## config.mk

```make
export PLATFORM = ihp-sg13g2
export DESIGN_NAME = mmio_xbar_flat
export DESIGN_NICKNAME = d
export VERILOG_FILES = /design/src/rtl/mmio_xbar_if.sv /design/src/rtl/mmio_xbar.sv /design/src/flat_wrapper.sv
export SDC_FILE = /design/constraint.sdc
export NUM_CORES = 1
export LEC_CHECK = 0
export ABC_AREA = 1
export BUFFER_PORTS_ARGS = -buffer_cell sg13g2_buf_2
export CAP_MARGIN = 0
export CORE_ASPECT_RATIO = 0.8
export CORE_MARGIN = 20
export CORE_UTILIZATION = 52
export DETAILED_ROUTE_END_ITERATION = 12
export PLACE_DENSITY = 0.91
export SLEW_MARGIN = 20
export SYNTH_ARGS = -nofsm -noshare
export SYNTH_HDL_FRONTEND = slang
export SYNTH_SLANG_ARGS = --single-unit
```

## constraint.sdc

```tcl
create_clock -name clk -period 1.9 [get_ports clk]
set_input_delay 0.38 -clock clk [delete_from_list [all_inputs] [get_ports clk]]
set_output_delay 0.38 -clock clk [all_outputs]
set_load 0.01 [all_outputs]
```

## src/rtl/mmio_xbar_if.sv

```systemverilog
// Bundle of CPU-side and peripheral-side signals around the MMIO crossbar.
// The slave modport is the crossbar's own view: it serves CPU requests and
// drives the peripheral strobes. The master modport is the surrounding
// system: the CPU issuing requests and the peripherals answering them.
interface mmio_xbar_if #(
    parameter int N_SLAVE = 2,
    parameter int ADDR_W  = 32,
    parameter int DATA_W  = 32
);
    logic                      m_en;
    logic                      m_we;
    logic [ADDR_W-1:0]         m_addr;
    logic [DATA_W-1:0]         m_wdata;
    logic                      m_ready;
    logic                      m_rvalid;
    logic [DATA_W-1:0]         m_rdata;
    logic                      m_err;
    logic [N_SLAVE-1:0]        s_en;
    logic [N_SLAVE-1:0]        s_we;
    logic [ADDR_W*N_SLAVE-1:0] s_addr;
    logic [DATA_W*N_SLAVE-1:0] s_wdata;
    logic [N_SLAVE-1:0]        s_ack;
    logic [DATA_W*N_SLAVE-1:0] s_rdata;

    modport slave (
        input  m_en, m_we, m_addr, m_wdata, s_ack, s_rdata,
        output m_ready, m_rvalid, m_rdata, m_err, s_en, s_we, s_addr, s_wdata
    );

    modport master (
        output m_en, m_we, m_addr, m_wdata, s_ack, s_rdata,
        input  m_ready, m_rvalid, m_rdata, m_err, s_en, s_we, s_addr, s_wdata
    );
endinterface

```

## src/rtl/mmio_xbar.sv

```systemverilog
// MMIO router: one CPU master fanned out to N_SLAVE peripherals, decoded on an
// address byte. One transaction in flight; registered request and response,
// with unmapped-address and timeout errors.
module mmio_xbar #(
    parameter int N_SLAVE = 2,
    parameter int ADDR_W  = 32,
    parameter int DATA_W  = 32,
    parameter int SEL_HI  = 31,
    parameter int SEL_LO  = 24,
    parameter logic [N_SLAVE*(SEL_HI-SEL_LO+1)-1:0] SLAVE_BASE = {8'h09, 8'h06},
    parameter int TIMEOUT = 255
) (
    input  logic        clk,
    input  logic        rst_n,
    mmio_xbar_if.slave  bus
);
    localparam int FLD_W = SEL_HI - SEL_LO + 1;
    localparam int SEL_W = (N_SLAVE > 1) ? $clog2(N_SLAVE) : 1;
    localparam int CNT_W = (TIMEOUT > 0) ? $clog2(TIMEOUT + 1) : 1;

    localparam logic [1:0] ST_IDLE = 2'd0;
    localparam logic [1:0] ST_BUSY = 2'd1;
    localparam logic [1:0] ST_RESP = 2'd2;

    logic [1:0]        state_reg;
    logic [ADDR_W-1:0] addr_reg;
    logic [DATA_W-1:0] wdata_reg;
    logic              we_reg;
    logic [SEL_W-1:0]  sel_reg;
    logic [CNT_W-1:0]  cnt_reg;
    logic [DATA_W-1:0] rdata_reg;
    logic              err_reg;

    logic [N_SLAVE-1:0] hit;
    logic               hit_any;
    logic [SEL_W-1:0]   hit_sel;
    logic               ack_sel;
    logic [DATA_W-1:0]  rdata_sel;
    logic               timeout_hit;

    // Per-slave address match on the decoded field
    generate
        for (genvar gi = 0; gi < N_SLAVE; gi++) begin : g_decode
            assign hit[gi] = (bus.m_addr[SEL_HI:SEL_LO] == SLAVE_BASE[gi*FLD_W +: FLD_W]);
        end
    endgenerate

    assign hit_any = |hit;

    // Priority encode: scanning downward lets the lowest matching index win
    always_comb begin
        hit_sel = '0;
        for (int i = N_SLAVE - 1; i >= 0; i--) begin
            if (hit[i]) hit_sel = SEL_W'(i);
        end
    end

    // Only the selected slave's ack/data can complete a transfer
    assign ack_sel     = bus.s_ack[sel_reg];
    assign rdata_sel   = bus.s_rdata[int'(sel_reg)*DATA_W +: DATA_W];
    assign timeout_hit = (TIMEOUT != 0) && ((int'(cnt_reg) + 1) == TIMEOUT);

    // Transaction FSM with request latches, timeout counter and response registers
    always_ff @(posedge clk or negedge rst_n) begin
        if (!rst_n) begin
            state_reg <= ST_IDLE;
            addr_reg  <= '0;
            wdata_reg <= '0;
            we_reg    <= 1'b0;
            sel_reg   <= '0;
            cnt_reg   <= '0;
            rdata_reg <= '0;
            err_reg   <= 1'b0;
        end else begin
            case (state_reg)
                ST_IDLE: begin
                    if (bus.m_en) begin
                        addr_reg  <= bus.m_addr;
                        wdata_reg <= bus.m_wdata;
                        we_reg    <= bus.m_we;
                        sel_reg   <= hit_sel;
                        cnt_reg   <= '0;
                        if (hit_any) begin
                            state_reg <= ST_BUSY;
                        end else begin
                            rdata_reg <= '0;
                            err_reg   <= 1'b1;
                            state_reg <= ST_RESP;
                        end
                    end
                end
                ST_BUSY: begin
                    // An ack arriving on the timeout cycle still completes normally
                    if (ack_sel) begin
                        rdata_reg <= we_reg ? '0 : rdata_sel;
                        err_reg   <= 1'b0;
                        state_reg <= ST_RESP;
                    end else if (timeout_hit) begin
                        rdata_reg <= '0;
                        err_reg   <= 1'b1;
                        state_reg <= ST_RESP;
                    end else if (TIMEOUT != 0) begin
                        cnt_reg <= cnt_reg + CNT_W'(1);
                    end
                end
                ST_RESP: state_reg <= ST_IDLE;
                default: state_reg <= ST_IDLE;
            endcase
        end
    end

    assign bus.m_ready  = bus.m_en && (state_reg == ST_IDLE);
    assign bus.m_rvalid = (state_reg == ST_RESP);
    assign bus.m_rdata  = rdata_reg;
    assign bus.m_err    = err_reg;

    // Drive only the selected slave's slice; every other slice stays zero
    generate
        for (genvar gi = 0; gi < N_SLAVE; gi++) begin : g_slave
            logic active;
            assign active = (state_reg == ST_BUSY) && (sel_reg == SEL_W'(gi));
            assign bus.s_en[gi]                      = active;
            assign bus.s_we[gi]                      = active && we_reg;
            assign bus.s_addr[gi*ADDR_W +: ADDR_W]   = active ? addr_reg  : '0;
            assign bus.s_wdata[gi*DATA_W +: DATA_W]  = active ? wdata_reg : '0;
        end
    endgenerate
endmodule

```

## src/flat_wrapper.sv

```systemverilog
// flat-port wrapper written by rule: the top's interface ports become plain ports
module mmio_xbar_flat 
#(
    parameter int N_SLAVE = 2,
    parameter int ADDR_W  = 32,
    parameter int DATA_W  = 32,
    parameter int SEL_HI  = 31,
    parameter int SEL_LO  = 24,
    parameter logic [N_SLAVE*(SEL_HI-SEL_LO+1)-1:0] SLAVE_BASE = {8'h09, 8'h06},
    parameter int TIMEOUT = 255
)
  (clk, rst_n, bus_m_en, bus_m_we, bus_m_addr, bus_m_wdata, bus_s_ack, bus_s_rdata, bus_m_ready, bus_m_rvalid, bus_m_rdata, bus_m_err, bus_s_en, bus_s_we, bus_s_addr, bus_s_wdata);
  mmio_xbar_if #(.N_SLAVE(N_SLAVE), .ADDR_W(ADDR_W), .DATA_W(DATA_W)) bus_i ();
  input  logic clk;
  input  logic rst_n;
  input wire logic [$bits(bus_i.m_en)-1:0] bus_m_en;
  input wire logic [$bits(bus_i.m_we)-1:0] bus_m_we;
  input wire logic [$bits(bus_i.m_addr)-1:0] bus_m_addr;
  input wire logic [$bits(bus_i.m_wdata)-1:0] bus_m_wdata;
  input wire logic [$bits(bus_i.s_ack)-1:0] bus_s_ack;
  input wire logic [$bits(bus_i.s_rdata)-1:0] bus_s_rdata;
  output wire logic [$bits(bus_i.m_ready)-1:0] bus_m_ready;
  output wire logic [$bits(bus_i.m_rvalid)-1:0] bus_m_rvalid;
  output wire logic [$bits(bus_i.m_rdata)-1:0] bus_m_rdata;
  output wire logic [$bits(bus_i.m_err)-1:0] bus_m_err;
  output wire logic [$bits(bus_i.s_en)-1:0] bus_s_en;
  output wire logic [$bits(bus_i.s_we)-1:0] bus_s_we;
  output wire logic [$bits(bus_i.s_addr)-1:0] bus_s_addr;
  output wire logic [$bits(bus_i.s_wdata)-1:0] bus_s_wdata;
  assign bus_i.m_en = bus_m_en;
  assign bus_i.m_we = bus_m_we;
  assign bus_i.m_addr = bus_m_addr;
  assign bus_i.m_wdata = bus_m_wdata;
  assign bus_i.s_ack = bus_s_ack;
  assign bus_i.s_rdata = bus_s_rdata;
  assign bus_m_ready = bus_i.m_ready;
  assign bus_m_rvalid = bus_i.m_rvalid;
  assign bus_m_rdata = bus_i.m_rdata;
  assign bus_m_err = bus_i.m_err;
  assign bus_s_en = bus_i.s_en;
  assign bus_s_we = bus_i.s_we;
  assign bus_s_addr = bus_i.s_addr;
  assign bus_s_wdata = bus_i.s_wdata;
  mmio_xbar #(.N_SLAVE(N_SLAVE), .ADDR_W(ADDR_W), .DATA_W(DATA_W), .SEL_HI(SEL_HI), .SEL_LO(SEL_LO), .SLAVE_BASE(SLAVE_BASE), .TIMEOUT(TIMEOUT)) u_core (.clk(clk), .rst_n(rst_n), .bus(bus_i));
endmodule
```

-- Word level (Yosys, flattened, before mapping)
Cells that the tools add are included.
Widths: inputs -> output; s select.
- reduce and logical (&&, ||, !) cells: 12
- bitwise logic cells: 1
- equality and inequality tests: 10
- $add $sub $neg: 2
- multiplexer cells: 28
- $lt $le $gt $ge: 1
- multiply operators: 0
- divide/modulo/power cells: 0
- shifts and indexed selects: 1
- operator list (kind ; count):
    $mux 32 ; 9
    $pmux 32 s2 ; 1
    $shiftx 64x7->32 ; 1
    $eq 32x9->1 const B ; 1
    $mux 8 ; 3
    $pmux 8 s2 ; 1
    $add 8x1->9 const B ; 1
    $add 8x1->8 const B ; 1
    $eq 8x3->1 const B ; 1
    $eq 8x4->1 const B ; 1
    $mux 1 ; 8
    $mux 2 ; 4
    $ne 2x2->1 const B ; 4
    $reduce_and 4->1 ; 2
    $logic_and 1x1->1 ; 5
    $pmux 2 s2 ; 1
    $reduce_and 2->1 ; 2
    $ne 3x1->1 const B ; 1
    $eq 2x1->1 const B ; 1
    $eq 2x2->1 const B ; 1
    $logic_not 2->1 ; 1
    $lt 1x2->1 const B ; 1
    $pmux 1 s2 ; 1
    $reduce_bool 2->1 ; 1
    other kinds (2) ; 2
- bits in writable memories: 0
- bits of input ports: 134
- bits in latches: 0
- memories: 0
- flip-flop bits (word level): 109
- bits in read-only memories: 0
- output and inout bits: 167
- word-level logic and storage cells: 63

-- Logic depth before layout (Yosys ltp)
Gate-level depths: netlist (run 1).
- depth after elaboration: 5
- gate-level depth with buffers: 12
- gate-level depth less buffers: 10

-- Worst setup path before layout (run 1)
Ideal clock, no wire load.
- path type: in2out
- start point: in bus_m_en
- end point: out bus_m_ready
- buffers on the path: 3
- arrival time: 0.914 ns
- slack: 0.606 ns
- stages: 5
- cell sequence: nand2_1 buf_1 buf_1 buf_1 inv_1
- cells in the longest elaborated chain, start to end: 1
- RTL lines (what ; line ; RTL):
    from (decl) ; flat_wrapper.sv:16 ; input wire logic [$bits(bus_i.m_en)-1:0] bus_m_en;
    $logic_and 1x1->1 ; mmio_xbar.sv:112 ; assign bus.m_ready = bus.m_en && (state_reg == ST_IDLE);
    to (decl) ; flat_wrapper.sv:22 ; output wire logic [$bits(bus_i.m_ready)-1:0] bus_m_ready;
No other way between the ends.

-- Worst setup path in the final report (run 1)
- start point: reg u_core.state_reg[0]
- end point: out bus_s_addr[62]
- cells in the longest elaborated chain, start to end: 3
- RTL lines (what ; line ; RTL):
    from (decl) ; mmio_xbar.sv:25 ; logic [1:0] state_reg;
    from (signal assigned) ; mmio_xbar.sv:66 ; state_reg <= ST_IDLE;
    from (signal assigned) ; mmio_xbar.sv:84 ; state_reg <= ST_BUSY;
    from (signal assigned) ; mmio_xbar.sv:88 ; state_reg <= ST_RESP;
    $eq 2x1->1 ; mmio_xbar.sv:121 ; assign active = (state_reg == ST_BUSY) && (sel_reg == SEL_W'(gi));
    $logic_and 1x1->1 ; mmio_xbar.sv:121 ;
    $mux 32 ; mmio_xbar.sv:124 ; assign bus.s_addr[gi*ADDR_W +: ADDR_W] = active ? addr_reg : '0;
    to (decl) ; flat_wrapper.sv:28 ; output wire logic [$bits(bus_i.s_addr)-1:0] bus_s_addr;
No other way between the ends.

==> key figures, run 1 <==
Status
  – Status: finished with violations
  – Failing checks: fanout limit

CTS
  – Clock Sinks: 109
  – Cts bufs inserted: 17
  – CTS tree: built
  – Root Driver: buf_8
  – Clock Tree Buf Depth: 2
  – Clk slew on worst S/H paths: 30 ps
  – Worst-skew pair later-pin latency: 290 ps
  – Htree depth: 4

Yosys
  – Dominant cell type by area after synthesis: dfrbpq_1
  – Top post-synthesis cells by area: dfrbpq_1, nor2_1, nand2_2, nand2b_1, a21oi_1
  – Avg Cell Area, Syn: 14.3 um^2
  – Yosys reg bits: 109
  – Post-Synthesis Cells: 729
  – Ys Warns: 1
  – Count of cell types in the netlist: 21
  – Register area share after synthesis: 51.1%
  – Synthesized net count: 863
  – Synth top area share: 51.1%
  – Mapped cell area: 10,500 um^2

Critical path
  – Arr. time, crit path: 1450 ps
  – Setup crit end kind: output pin
  – Critical path type: reg2out
  – Reg2reg setup slack: 360 ps
  – Crit start category: flip-flop
  – WP data required: 1520 ps
  – CP max FO: 8

Power
  – Switching part of the total power: 22.1%
  – Power Density: 517 nW/um^2
  – Leakage Power: 422 nW
  – Gate power share: 17.2%
  – VDD IR max: 7.35 mV
  – Pint: 5.69 mW
  – Sequential power share: 57.1%
  – Psw: 1.62 mW
  – Clk pwr share: 25.8%

Timing
  – Endpoints failing hold: 0
  – Fmax achieved: 547 MHz
  – RSZ-0062 raised after global routing: yes
  – Max-slew violation count: 0
  – Max transition margin: 87.7%
  – Period minus WS final: 1830 ps
  – Fin crit share: 96.2%
  – Post-route worst setup slack: 72.3 ps
  – Slew @ Worst Pin: 308 ps
  – Max-fanout violation count: 1
  – Final setup viols: 0
  – Post-Route Skew: 5.09 ps

Die
  – Die area: 33,100 um^2
  – Die width: 199 um
  – Starting Density: 54.7%
  – # rows: 32
  – Die Ht: 167 um
  – Tap cells: 0
  – Core ar.: 19,100 um^2
  – Number of I/O pins: 301

Detailed routing
  – Post-route DRC: 0
  – WL Metal2: 16,000 um
  – Post-DRT Antenna Nets: 0
  – DR WL Metal3: 10,500 um
  – DRT iter0 DRCs: 333
  – Drt wl/cell: 25.4 um
  – DR WL Metal4: 1190 um
  – Initial DRT Pass Iterations: 4
  – Final WL: 27,700 um
  – Vias: 5,741
  – Via density: 5.27

Flow run
  – Max-Cap Viols: 0

Global route
  – First-pass GRT wire length: 41,100 um
  – Vias in the first global route: 5,606
  – GRT overflow: 0
  – Largest net degree at the start of global routing: 17
  – Total GRT Usage: 11.0%
  – Antenna violations before repair: 0

Placement
  – Dpl hpwl: 23,200 um
  – Placed cell areas: 13,400 um^2
  – Pre-CTS setup slack: 290 ps
  – IO Port Bufs: 300
  – Final GP Congestion: 0.598
  – Inst Count DP: 1,068

Hold path
  – Worst min-delay path category: in2reg

Layout
  – Diode count: 0
  – Final instance area: 14,200 um^2
  – Syn-to-layout area delta: 35.4%
  – Final Core Density: 74.1%
  – Cell Count, Final, Fillers Out: 1,090
  – Fin nets: 1,223
  – Share of cells above drive strength 1: 36.1%
[synthesized netlist by cell type]
| master | count |
|---|---|
| buf_16 | 3 |
| inv_1 | 84 |
| nand2b_1 | 66 |
| mux2_1 | 1 |
| nand3_1 | 6 |
| nor2_2 | 2 |
| nor2b_1 | 2 |
| dfrbpq_1 | 109 |
| xnor2_1 | 3 |
| nor4_1 | 1 |
| nand2_1 | 32 |
| nor2_1 | 194 |
| nand2_2 | 62 |
| buf_8 | 1 |
| nand4_1 | 5 |
| buf_1 | 41 |
| a21oi_1 | 61 |
| a21o_1 | 1 |
| buf_2 | 2 |
| nor3_1 | 2 |
| o21ai_1 | 51 |
[cells by family (layout without fill, tap and decap cells)]
family                 count (synthesis)  in the layout  synth area share, %
buffers and inverters                131            492                 8.92
AND/OR/NAND/NOR                      372            372                 29.6
flip-flops                           109            109                 51.1
XOR/XNOR                               3              3                0.417
multiplexers                           1              1                0.174
AO/OA/AOI/OAI                        113            113                 9.84
[area by class of cell]
cell class                 count  area (um^2)
fill                         857         4950
inverter                      84          457
sequential                   109         5340
timing repair buffer         388         3410
multi-input combinational    489         4180
clock buffer                  17          749
clock inverter                 3         16.3
[stage by stage]
stage          total power, mW  hold WS, ps  TNS, ps
6_report                  7.31          264        0
5_1_grt                   7.62          243     -349
4_1_cts                   7.34          243        0
3_5_place_dp              5.43          278        0
3_3_place_gp              5.38          275        0
2_1_floorplan             5.07          268        0
[timing repair]
action / CTS / global route
setup buffers: 2 / 0
hold buffers: 0 / 0
gates resized for setup: 1 / 5
endpoints found under the setup margin: 26 / 37
pin swaps: 1 / 0
[worst paths after layout]
path,startpoint,endpoint,depth (start not counted)
worst max-delay path,u_core.state_reg[0],bus_s_addr[62],7
max in group asynchronous,rst_n,u_core.bus.m_rdata[25],3
min in group asynchronous,rst_n,u_core.wdata_reg[30],1
worst min register to register,u_core.bus.m_rdata[16],u_core.bus.m_rdata[16],2
worst max register to register,u_core.cnt_reg[1],u_core.bus.m_rdata[5],12
worst min-delay path,bus_m_wdata[17],u_core.wdata_reg[17],3
[routing by layer]
metal	part of all wire [%]	vias up	track usage (%)
Metal2	58	2574	30.3
Metal4	4.3	2	0.146
Metal1	-	3036	-
Metal5	0.040	-	0
Metal3	38	129	15.1
[power groups by stage]
stage               combinational [mW]  sequential, mW  clock (mW)
floorplan                        0.912            4.16           0
detailed placement                1.24            4.20           0
finish                            1.26            4.17        1.88
global route                      1.43            4.20        1.99
global placement                  1.19            4.19           0
CTS                               1.26            4.17        1.91
[critical path, cell delays in order (launching register included)]
cell and delay [ps]:
dfrbpq_1 200, inv_1 60, nor2_2 110, nand2_1 260, buf_4 170, buf_1 130, nor2_1 100, buf_2 110
[placed cells by master (no fill, tap or decap)]
cell type,n
buf_16,16
xnor2_1,3
a21oi_1,61
nand2_1,32
nor2_1,194
nor2b_1,2
nor3_1,2
mux2_1,1
nand2b_1,66
buf_4,4
buf_1,75
nand4_1,5
buf_2,309
buf_8,1
nand2_2,62
nand3_1,6
inv_1,87
o21ai_1,51
nor4_1,1
a21o_1,1
nor2_2,2
dfrbpq_1,109
(Power assumes the default switching activity.)
==> run 2, diff against run 1 <==
--- a/config.mk
+++ b/config.mk
@@ -9,3 +9,3 @@
 export BUFFER_PORTS_ARGS = -buffer_cell sg13g2_buf_2
-export CAP_MARGIN = 0
+export CAP_MARGIN = 20
 export CORE_ASPECT_RATIO = 0.8
@@ -13,2 +13,3 @@
 export CORE_UTILIZATION = 52
+export CTS_BUF_LIST = sg13g2_buf_16
 export DETAILED_ROUTE_END_ITERATION = 12
--- a/constraint.sdc
+++ b/constraint.sdc
@@ -3,2 +3,2 @@
 set_output_delay 0.38 -clock clk [all_outputs]
-set_load 0.01 [all_outputs]
+set_load 0.02 [all_outputs]
==> key figures, run 2 (synthesized netlist as in run 1, its figures left out) <==
Critical path
  – WP data required: 1520 ps (about the same)
  – CP max FO: 8 (unchanged)
  – Slowest stage delay, CP: 200 ps (was 260 ps)
  – Worst path cell trace: inv_1, nor2_2, inv_2, nor2_2, inv_2, buf_1, buf_1, nor2_1, buf_2 (was inv_1, nor2_2, nand2_1, buf_4, buf_1, nor2_1, buf_2)
  – Family with the most delay on the worst path: buffers and inverters (unchanged)
  – WP buf/inv: 6 (was 4)
  – Setup crit end kind: output pin (unchanged)
  – Slowest CP cell: dfrbpq_1 (was nand2_1)
  – Crit start category: flip-flop (unchanged)
  – Critical path type: reg2out (unchanged)
  – Arr. time, crit path: 1380 ps (was 1450 ps)

Die
  – Starting Density: 54.7% (unchanged)
  – Core ar.: 19,100 um^2 (unchanged)
  – # rows: 32 (unchanged)
  – Die area: 33,100 um^2 (unchanged)
  – Tap cells: 0 (unchanged)
  – Die Ht: 167 um (unchanged)
  – Die width: 199 um (unchanged)
  – Number of I/O pins: 301 (unchanged)

Global route
  – GRT overflow: 0 (unchanged)
  – Antenna violations before repair: 0 (unchanged)
  – Total GRT Usage: 10.9% (was 11.0%)
  – First-pass GRT wire length: 40,800 um (was 41,100 um)
  – Vias in the first global route: 5,597 (was 5,606)
  – Largest net degree at the start of global routing: 17 (unchanged)

Timing
  – Endpoints failing hold: 0 (unchanged)
  – Fmax achieved: 569 MHz (was 547 MHz)
  – Fin crit share: 92.6% (was 96.2%)
  – Period minus WS final: 1760 ps (was 1830 ps)
  – Max-slew violation count: 0 (unchanged)
  – Max transition margin: 86.6% (was 87.7%)
  – RSZ-0062 raised after global routing: no (was yes)
  – Final setup viols: 0 (unchanged)
  – Post-route setup TNS: 0 ps (unchanged)
  – Slew @ Worst Pin: 335 ps (was 308 ps)
  – Post-Route Skew: 6.17 ps (was 5.09 ps)
  – Hold Slack: 285 ps (was 264 ps)
  – Post-route worst setup slack: 142 ps (was 72.3 ps)
  – Max-fanout violation count: 1 (unchanged)

Detailed routing
  – WL Metal2: 16,300 um (was 16,000 um)
  – Via density: 5.33 (was 5.27)
  – DR WL Metal4: 819 um (was 1190 um)
  – Post-DRT Antenna Nets: 0 (unchanged)
  – DRT iter0 DRCs: 223 (was 333)
  – Final WL: 27,700 um (about the same)
  – DR WL Metal3: 10,500 um (about the same)
  – Post-route DRC: 0 (unchanged)
  – Drt wl/cell: 25.3 um (was 25.4 um)
  – Initial DRT Pass Iterations: 4 (unchanged)
  – Vias: 5,816 (was 5,741)

Hold path
  – Worst min-delay path category: reg2reg (was in2reg)

CTS
  – Hold buffer count at CTS: 0 (unchanged)
  – Clock Tree Buf Depth: 2 (unchanged)
  – Clock Sinks: 109 (unchanged)
  – Htree depth: 4 (unchanged)
  – Worst-skew pair later-pin latency: 210 ps (was 290 ps)
  – Cts bufs inserted: 17 (unchanged)
  – Clk slew on worst S/H paths: 20 ps (was 30 ps)
  – Root Driver: buf_16 (was buf_8)
  – CTS tree: built (unchanged)

Placement
  – Pre-CTS setup slack: 204 ps (was 290 ps)
  – IO Port Bufs: 300 (unchanged)
  – Final GP Congestion: 0.594 (was 0.598)
  – Inst Count DP: 1,069 (was 1,068)
  – Dpl hpwl: 23,400 um (was 23,200 um)

Layout
  – Fin nets: 1,225 (was 1,223)
  – Cell Count, Final, Fillers Out: 1,092 (was 1,090)
  – Share of cells above drive strength 1: 35.7% (was 36.1%)
  – Commonest non-fill, non-tap cell in the layout: buf_2 (unchanged)
  – Diode count: 0 (unchanged)
  – Syn-to-layout area delta: 35.6% (was 35.4%)
  – Most frequent cells in the layout: buf_2, nor2_1, dfrbpq_1 (unchanged)

Status
  – Status: finished with violations (unchanged)
  – Failing checks: fanout limit (unchanged)

Power
  – Leakage Power: 418 nW (was 422 nW)
  – VDD IR max: 16.4 mV (was 7.35 mV)
  – Power Density: 519 nW/um^2 (was 517 nW/um^2)

Flow run
  – Max-Cap Viols: 0 (unchanged)
[run 2: cell count changes in the layout (fill, tap and decap cells not counted), sizes merged]
cell,before,now
buf,405,407
[run 2: final timing paths]
path / start / to / slack [ps] / cells after the start
max in group asynchronous: rst_n / u_core.wdata_reg[24] / 930 / 3
max reg2reg: u_core.cnt_reg[1] / u_core.bus.m_rdata[15] / 330 / 11
max: u_core.state_reg[0] / bus_s_wdata[5] / 140 / 9
min: u_core.bus.m_rdata[17] / u_core.bus.m_rdata[17] / 290 / 2
min reg2reg: u_core.bus.m_rdata[17] / u_core.bus.m_rdata[17] / 290 / 2
min in group asynchronous: rst_n / u_core.wdata_reg[15] / 410 / 1
[run 2: layout make-up]
| type | count | area, um^2 |
|---|---|---|
| Clock inverter | 3 | 16.3 |
| Inverter | 84 | 461 |
| Sequential cell | 109 | 5340 |
| Clock buffer | 17 | 771 |
| Multi-Input combinational cell | 489 | 4190 |
| Fill cell | 878 | 4920 |
| Timing Repair Buffer | 390 | 3400 |
[run 2: per-stage QoR]
| stage | area, um^2 | utilization [%] | power [mW] |
|---|---|---|---|
| 2_1_floorplan | 10500 | - | 5.08 |
| 5_1_grt | 14200 | 74.2 | 7.65 |
| 3_5_place_dp | 13400 | 69.9 | 5.45 |
| 3_3_place_gp | 13400 | 69.9 | 5.39 |
| 6_report | 14200 | 74.2 | 7.36 |
| 4_1_cts | 14200 | 74.1 | 7.39 |
[run 2: where the power goes]
part           internal (mW)  switching (mW)  total, mW
clock                   1.30           0.617       1.91
combinational          0.399           0.864       1.26
sequential              4.03           0.148       4.18
total                   5.73            1.63       7.36
[run 2: worst register-to-register path: stages, from the launching register on]
cell and delay (ps):
dfrbpq_1 200, nand2_2 90, nor2_2 100, nand4_1 200, nand2_1 70, nand3_1 100, nand2_2 80, nand3_1 220
buf_4 170, buf_1 140, nand2_1 60, nand2_1 40
[run 2: layer usage]
metal | GRT usage, % | vias up | share of wire (%)
Metal1 | - | 3043 | -
Metal2 | 30.1 | 2647 | 59
Metal3 | 15.0 | 126 | 38
Metal4 | 0 | 0 | 3.0
Metal5 | 0 | - | 0
[run 2: what timing repair did]
item / in CTS / in global routing
pin swaps: 0 / 1
setup endpoints to repair: 11 / 47
endpoints found under the hold margin: 0 / 0
gates resized for setup: 2 / 2
setup buffers: 0 / 3
==> run 3, diff against run 2 <==
Settings changed: ABC_AREA 1 to 0, CORE_UTILIZATION 52 to 53, PLACE_DENSITY 0.91 to 0.92.
==> key figures, run 3 <==
Layout
  – Syn-to-layout area delta: 32.8% (was 35.6%)
  – Cell Count, Final, Fillers Out: 955 (was 1,092)
  – Final instance area: 14,700 um^2 (was 14,200 um^2)
  – Diode count: 0 (unchanged)
  – Commonest non-fill, non-tap cell in the layout: buf_2 (unchanged)
  – Filler cells: 868 (was 878)
  – Share of cells above drive strength 1: 35.2% (was 35.7%)
  – Fin nets: 1,088 (was 1,225)
  – Most frequent cells in the layout: buf_2, and2_1, dfrbpq_1 (was buf_2, nor2_1, dfrbpq_1)

Global route
  – First-pass GRT wire length: 44,100 um (was 40,800 um)
  – Largest net degree at the start of global routing: 17 (unchanged)
  – GRT overflow: 0 (unchanged)
  – Metal3 usage: 16.6% (was 15.0%)
  – Antenna violations before repair: 0 (unchanged)
  – Vias in the first global route: 5,749 (was 5,597)
  – Metal2 GRT Util: 30.6% (was 30.1%)
  – GRT Max-Usage Layer: Metal2 (unchanged)
  – Total GRT Usage: 11.5% (was 10.9%)
  – Metal4 Usage GRT: 0.130% (was 0%)

Detailed routing
  – WL Metal2: 16,700 um (was 16,300 um)
  – Vias: 5,767 (was 5,816)
  – Final WL: 30,200 um (was 27,700 um)
  – Post-route DRC: 0 (unchanged)
  – DR WL Metal3: 12,400 um (was 10,500 um)
  – Post-DRT Antenna Nets: 0 (unchanged)
  – Drt wl/cell: 31.6 um (was 25.3 um)
  – DR WL Metal4: 1090 um (was 819 um)
  – Via density: 6.04 (was 5.33)
  – Initial DRT Pass Iterations: 4 (unchanged)
  – DRT iter0 DRCs: 331 (was 223)

CTS
  – Htree depth: 4 (unchanged)
  – Clk slew on worst S/H paths: 30 ps (was 20 ps)
  – Worst-skew pair later-pin latency: 210 ps (about the same)
  – Clock Sinks: 109 (unchanged)
  – CTS tree: built (unchanged)
  – Post-CTS Setup Bufs: 0 (unchanged)
  – Root Driver: buf_16 (unchanged)
  – Clock Tree Buf Depth: 2 (unchanged)
  – Cts bufs inserted: 17 (unchanged)

Die
  – Starting Density: 55.0% (was 54.7%)
  – Tap cells: 0 (unchanged)
  – # rows: 33 (was 32)
  – Core ar.: 20,100 um^2 (was 19,100 um^2)
  – Number of I/O pins: 301 (unchanged)
  – Die Ht: 169 um (was 167 um)
  – Die width: 201 um (was 199 um)
  – Die area: 34,000 um^2 (was 33,100 um^2)

Timing
  – Endpoints failing hold: 0 (unchanged)
  – Post-route setup TNS: 0 ps (unchanged)
  – Period minus WS final: 1790 ps (was 1760 ps)
  – Slew @ Worst Pin: 344 ps (was 335 ps)
  – Post-Route Skew: 3.18 ps (was 6.17 ps)
  – RSZ-0062 raised after global routing: no (unchanged)
  – Max transition margin: 86.3% (was 86.6%)
  – Max-slew violation count: 0 (unchanged)
  – Final setup viols: 0 (unchanged)
  – Fin crit share: 94.2% (was 92.6%)
  – Fmax achieved: 559 MHz (was 569 MHz)
  – Max-fanout violation count: 1 (unchanged)

Placement
  – IO Port Bufs: 300 (unchanged)
  – Dpl hpwl: 24,900 um (was 23,400 um)
  – Final GP Congestion: 0.574 (was 0.594)
  – Placed cell areas: 13,800 um^2 (was 13,400 um^2)
  – Inst Count DP: 935 (was 1,069)

Critical path
  – Critical path type: reg2out (unchanged)
  – Crit start category: flip-flop (unchanged)
  – CP max FO: 8 (unchanged)
  – Reg2reg setup slack: 180 ps (was 330 ps)
  – Worst path cell trace: nand2b_1, buf_1, nor2_1, buf_8, buf_2, buf_2, and2_1, buf_2 (was inv_1, nor2_2, inv_2, nor2_2, inv_2, buf_1, buf_1, nor2_1, buf_2)
  – Slowest CP cell: dfrbpq_1 (unchanged)
  – Top cell by count, worst path: buf_2
  – WP data required: 1520 ps (about the same)
  – Arr. time, crit path: 1410 ps (was 1380 ps)
  – Slowest stage delay, CP: 250 ps (was 200 ps)
  – Setup crit end kind: output pin (unchanged)

Yosys
  – Largest family of logic cells by synthesized area: simple AND/OR/NAND/NOR gates (unchanged)
  – Mapped cell area: 11,000 um^2 (was 10,500 um^2)
  – XOR/XNOR Fraction of Synth Area: 0% (was 0.417%)
  – Register area share after synthesis: 48.4% (was 51.1%)
  – Count leader, synth: and2_1 (was nor2_1)
  – Mux cell area share after synthesis: 16.3% (was 0.174%)
  – Compound-Gate Fraction of Synth Area: 5.15% (was 9.84%)
  – Dominant cell type by area after synthesis: dfrbpq_1 (unchanged)
  – Avg Cell Area, Syn: 18.5 um^2 (was 14.3 um^2)
  – Synthesized net count: 732 (was 863)
  – Top post-synthesis cells by area: dfrbpq_1, mux2_1, and2_1, nand3_1, nand3b_1 (was dfrbpq_1, nor2_1, nand2_2, nand2b_1, a21oi_1)
  – Synth cell count leaders: and2_1, dfrbpq_1, mux2_1, nand3_1, a22oi_1 (was nor2_1, dfrbpq_1, inv_1, nand2b_1, nand2_2)
  – Count of cell types in the netlist: 29 (was 21)
  – Simple-Gate Fraction of Synth Area: 23.6% (was 29.6%)
  – Synth top area share: 48.4% (was 51.1%)
  – Ys Warns: 1 (unchanged)
  – Main synth FF type: dfrbpq_1 (unchanged)
  – Post-Synthesis Cells: 598 (was 729)
  – Yosys reg bits: 109 (unchanged)

Power
  – Leakage Power: 462 nW (was 418 nW)
  – VDD IR max: 5.68 mV (was 16.4 mV)
  – Power Density: 418 nW/um^2 (was 519 nW/um^2)

Flow run
  – Max-Cap Viols: 0 (unchanged)

Status
  – Status: finished with violations (unchanged)
  – Failing checks: fanout limit (unchanged)

Hold path
  – Worst min-delay path category: reg2reg (unchanged)
-- run 3: cell types whose count changed in the layout (fill, tap and decap cells not counted), sizes merged, moves of 56 or more --
cell    previous run  this run
nor2             196         7
a21oi             61         5
and2               0       132
mux2               1        99
nand2b            66         2
inv               87        11
nand2             94         7
nand3              6        66
-- run 3: layout make-up --
class,instances,area [um^2],area share [%]
flip-flops and latches,109,5340,36.4
clock buffers,17,771,5.26
repair buffers,394,3510,23.9
inverters,8,49.0,0.334
multi-input cells,424,4970,33.9
clock inverters,3,16.3,0.111
-- run 3: worst paths after layout --
check | startpoint | to | cells after the start
worst max-delay path | u_core.state_reg[0] | bus_s_addr[12] | 8
min in group asynchronous | rst_n | u_core.wdata_reg[20] | 1
worst min register to register | u_core.bus.m_err | u_core.bus.m_err | 2
worst max register to register | u_core.sel_reg | u_core.bus.m_rdata[22] | 7
worst min-delay path | u_core.bus.m_err | u_core.bus.m_err | 2
max in group asynchronous | rst_n | u_core.addr_reg[29] | 3
-- run 3: cells by family after synthesis --
kind of cell,after synthesis
AOI/OAI and AO/OA,53
buffers and inverters,65
DFF,109
muxes,99
and+or+nand+nor,272
-- run 3: critical path: cells and delay by family, from the launching register on --
family | cells | cell delay [ps]
buffers and inverters | 5 | 610
AND/OR/NAND/NOR | 3 | 330
flip-flops | 1 | 250
-- run 3: timing repair --
item	4_1_cts	5_1_grt
resized for setup	2	5
hold buffers	0	0
setup endpoints to repair	1	28
hold endpoints to repair	0	0
-- run 3: layer usage --
| metal | vias up | part of all wire, % |
|---|---|---|
| Metal5 | - | 0.023 |
| Metal3 | 153 | 41 |
| Metal2 | 2720 | 55 |
| Metal4 | 2 | 3.6 |
| Metal1 | 2892 | - |
-- run 3: power by group --
part	total, mW	internal [mW]	switching [mW]
Combinational	0.536	0.319	0.218
Sequential	3.67	3.49	0.179
Clock	1.92	1.30	0.628
-- run 3: metrics by stage --
| stage | hold WS [ps] | total power, mW | utilization [%] | setup WS, ps |
|---|---|---|---|---|
| 6_report | 295 | 6.13 | 73.1 | 110 |
| 4_1_cts | 290 | 6.15 | 73.0 | 17.5 |
| 2_1_floorplan | 284 | 3.95 | - | 676 |
| 3_3_place_gp | 276 | 4.19 | 69.0 | 304 |
| 5_1_grt | 315 | 6.31 | 73.1 | 17.4 |
| 3_5_place_dp | 283 | 4.22 | 69.0 | 217 |
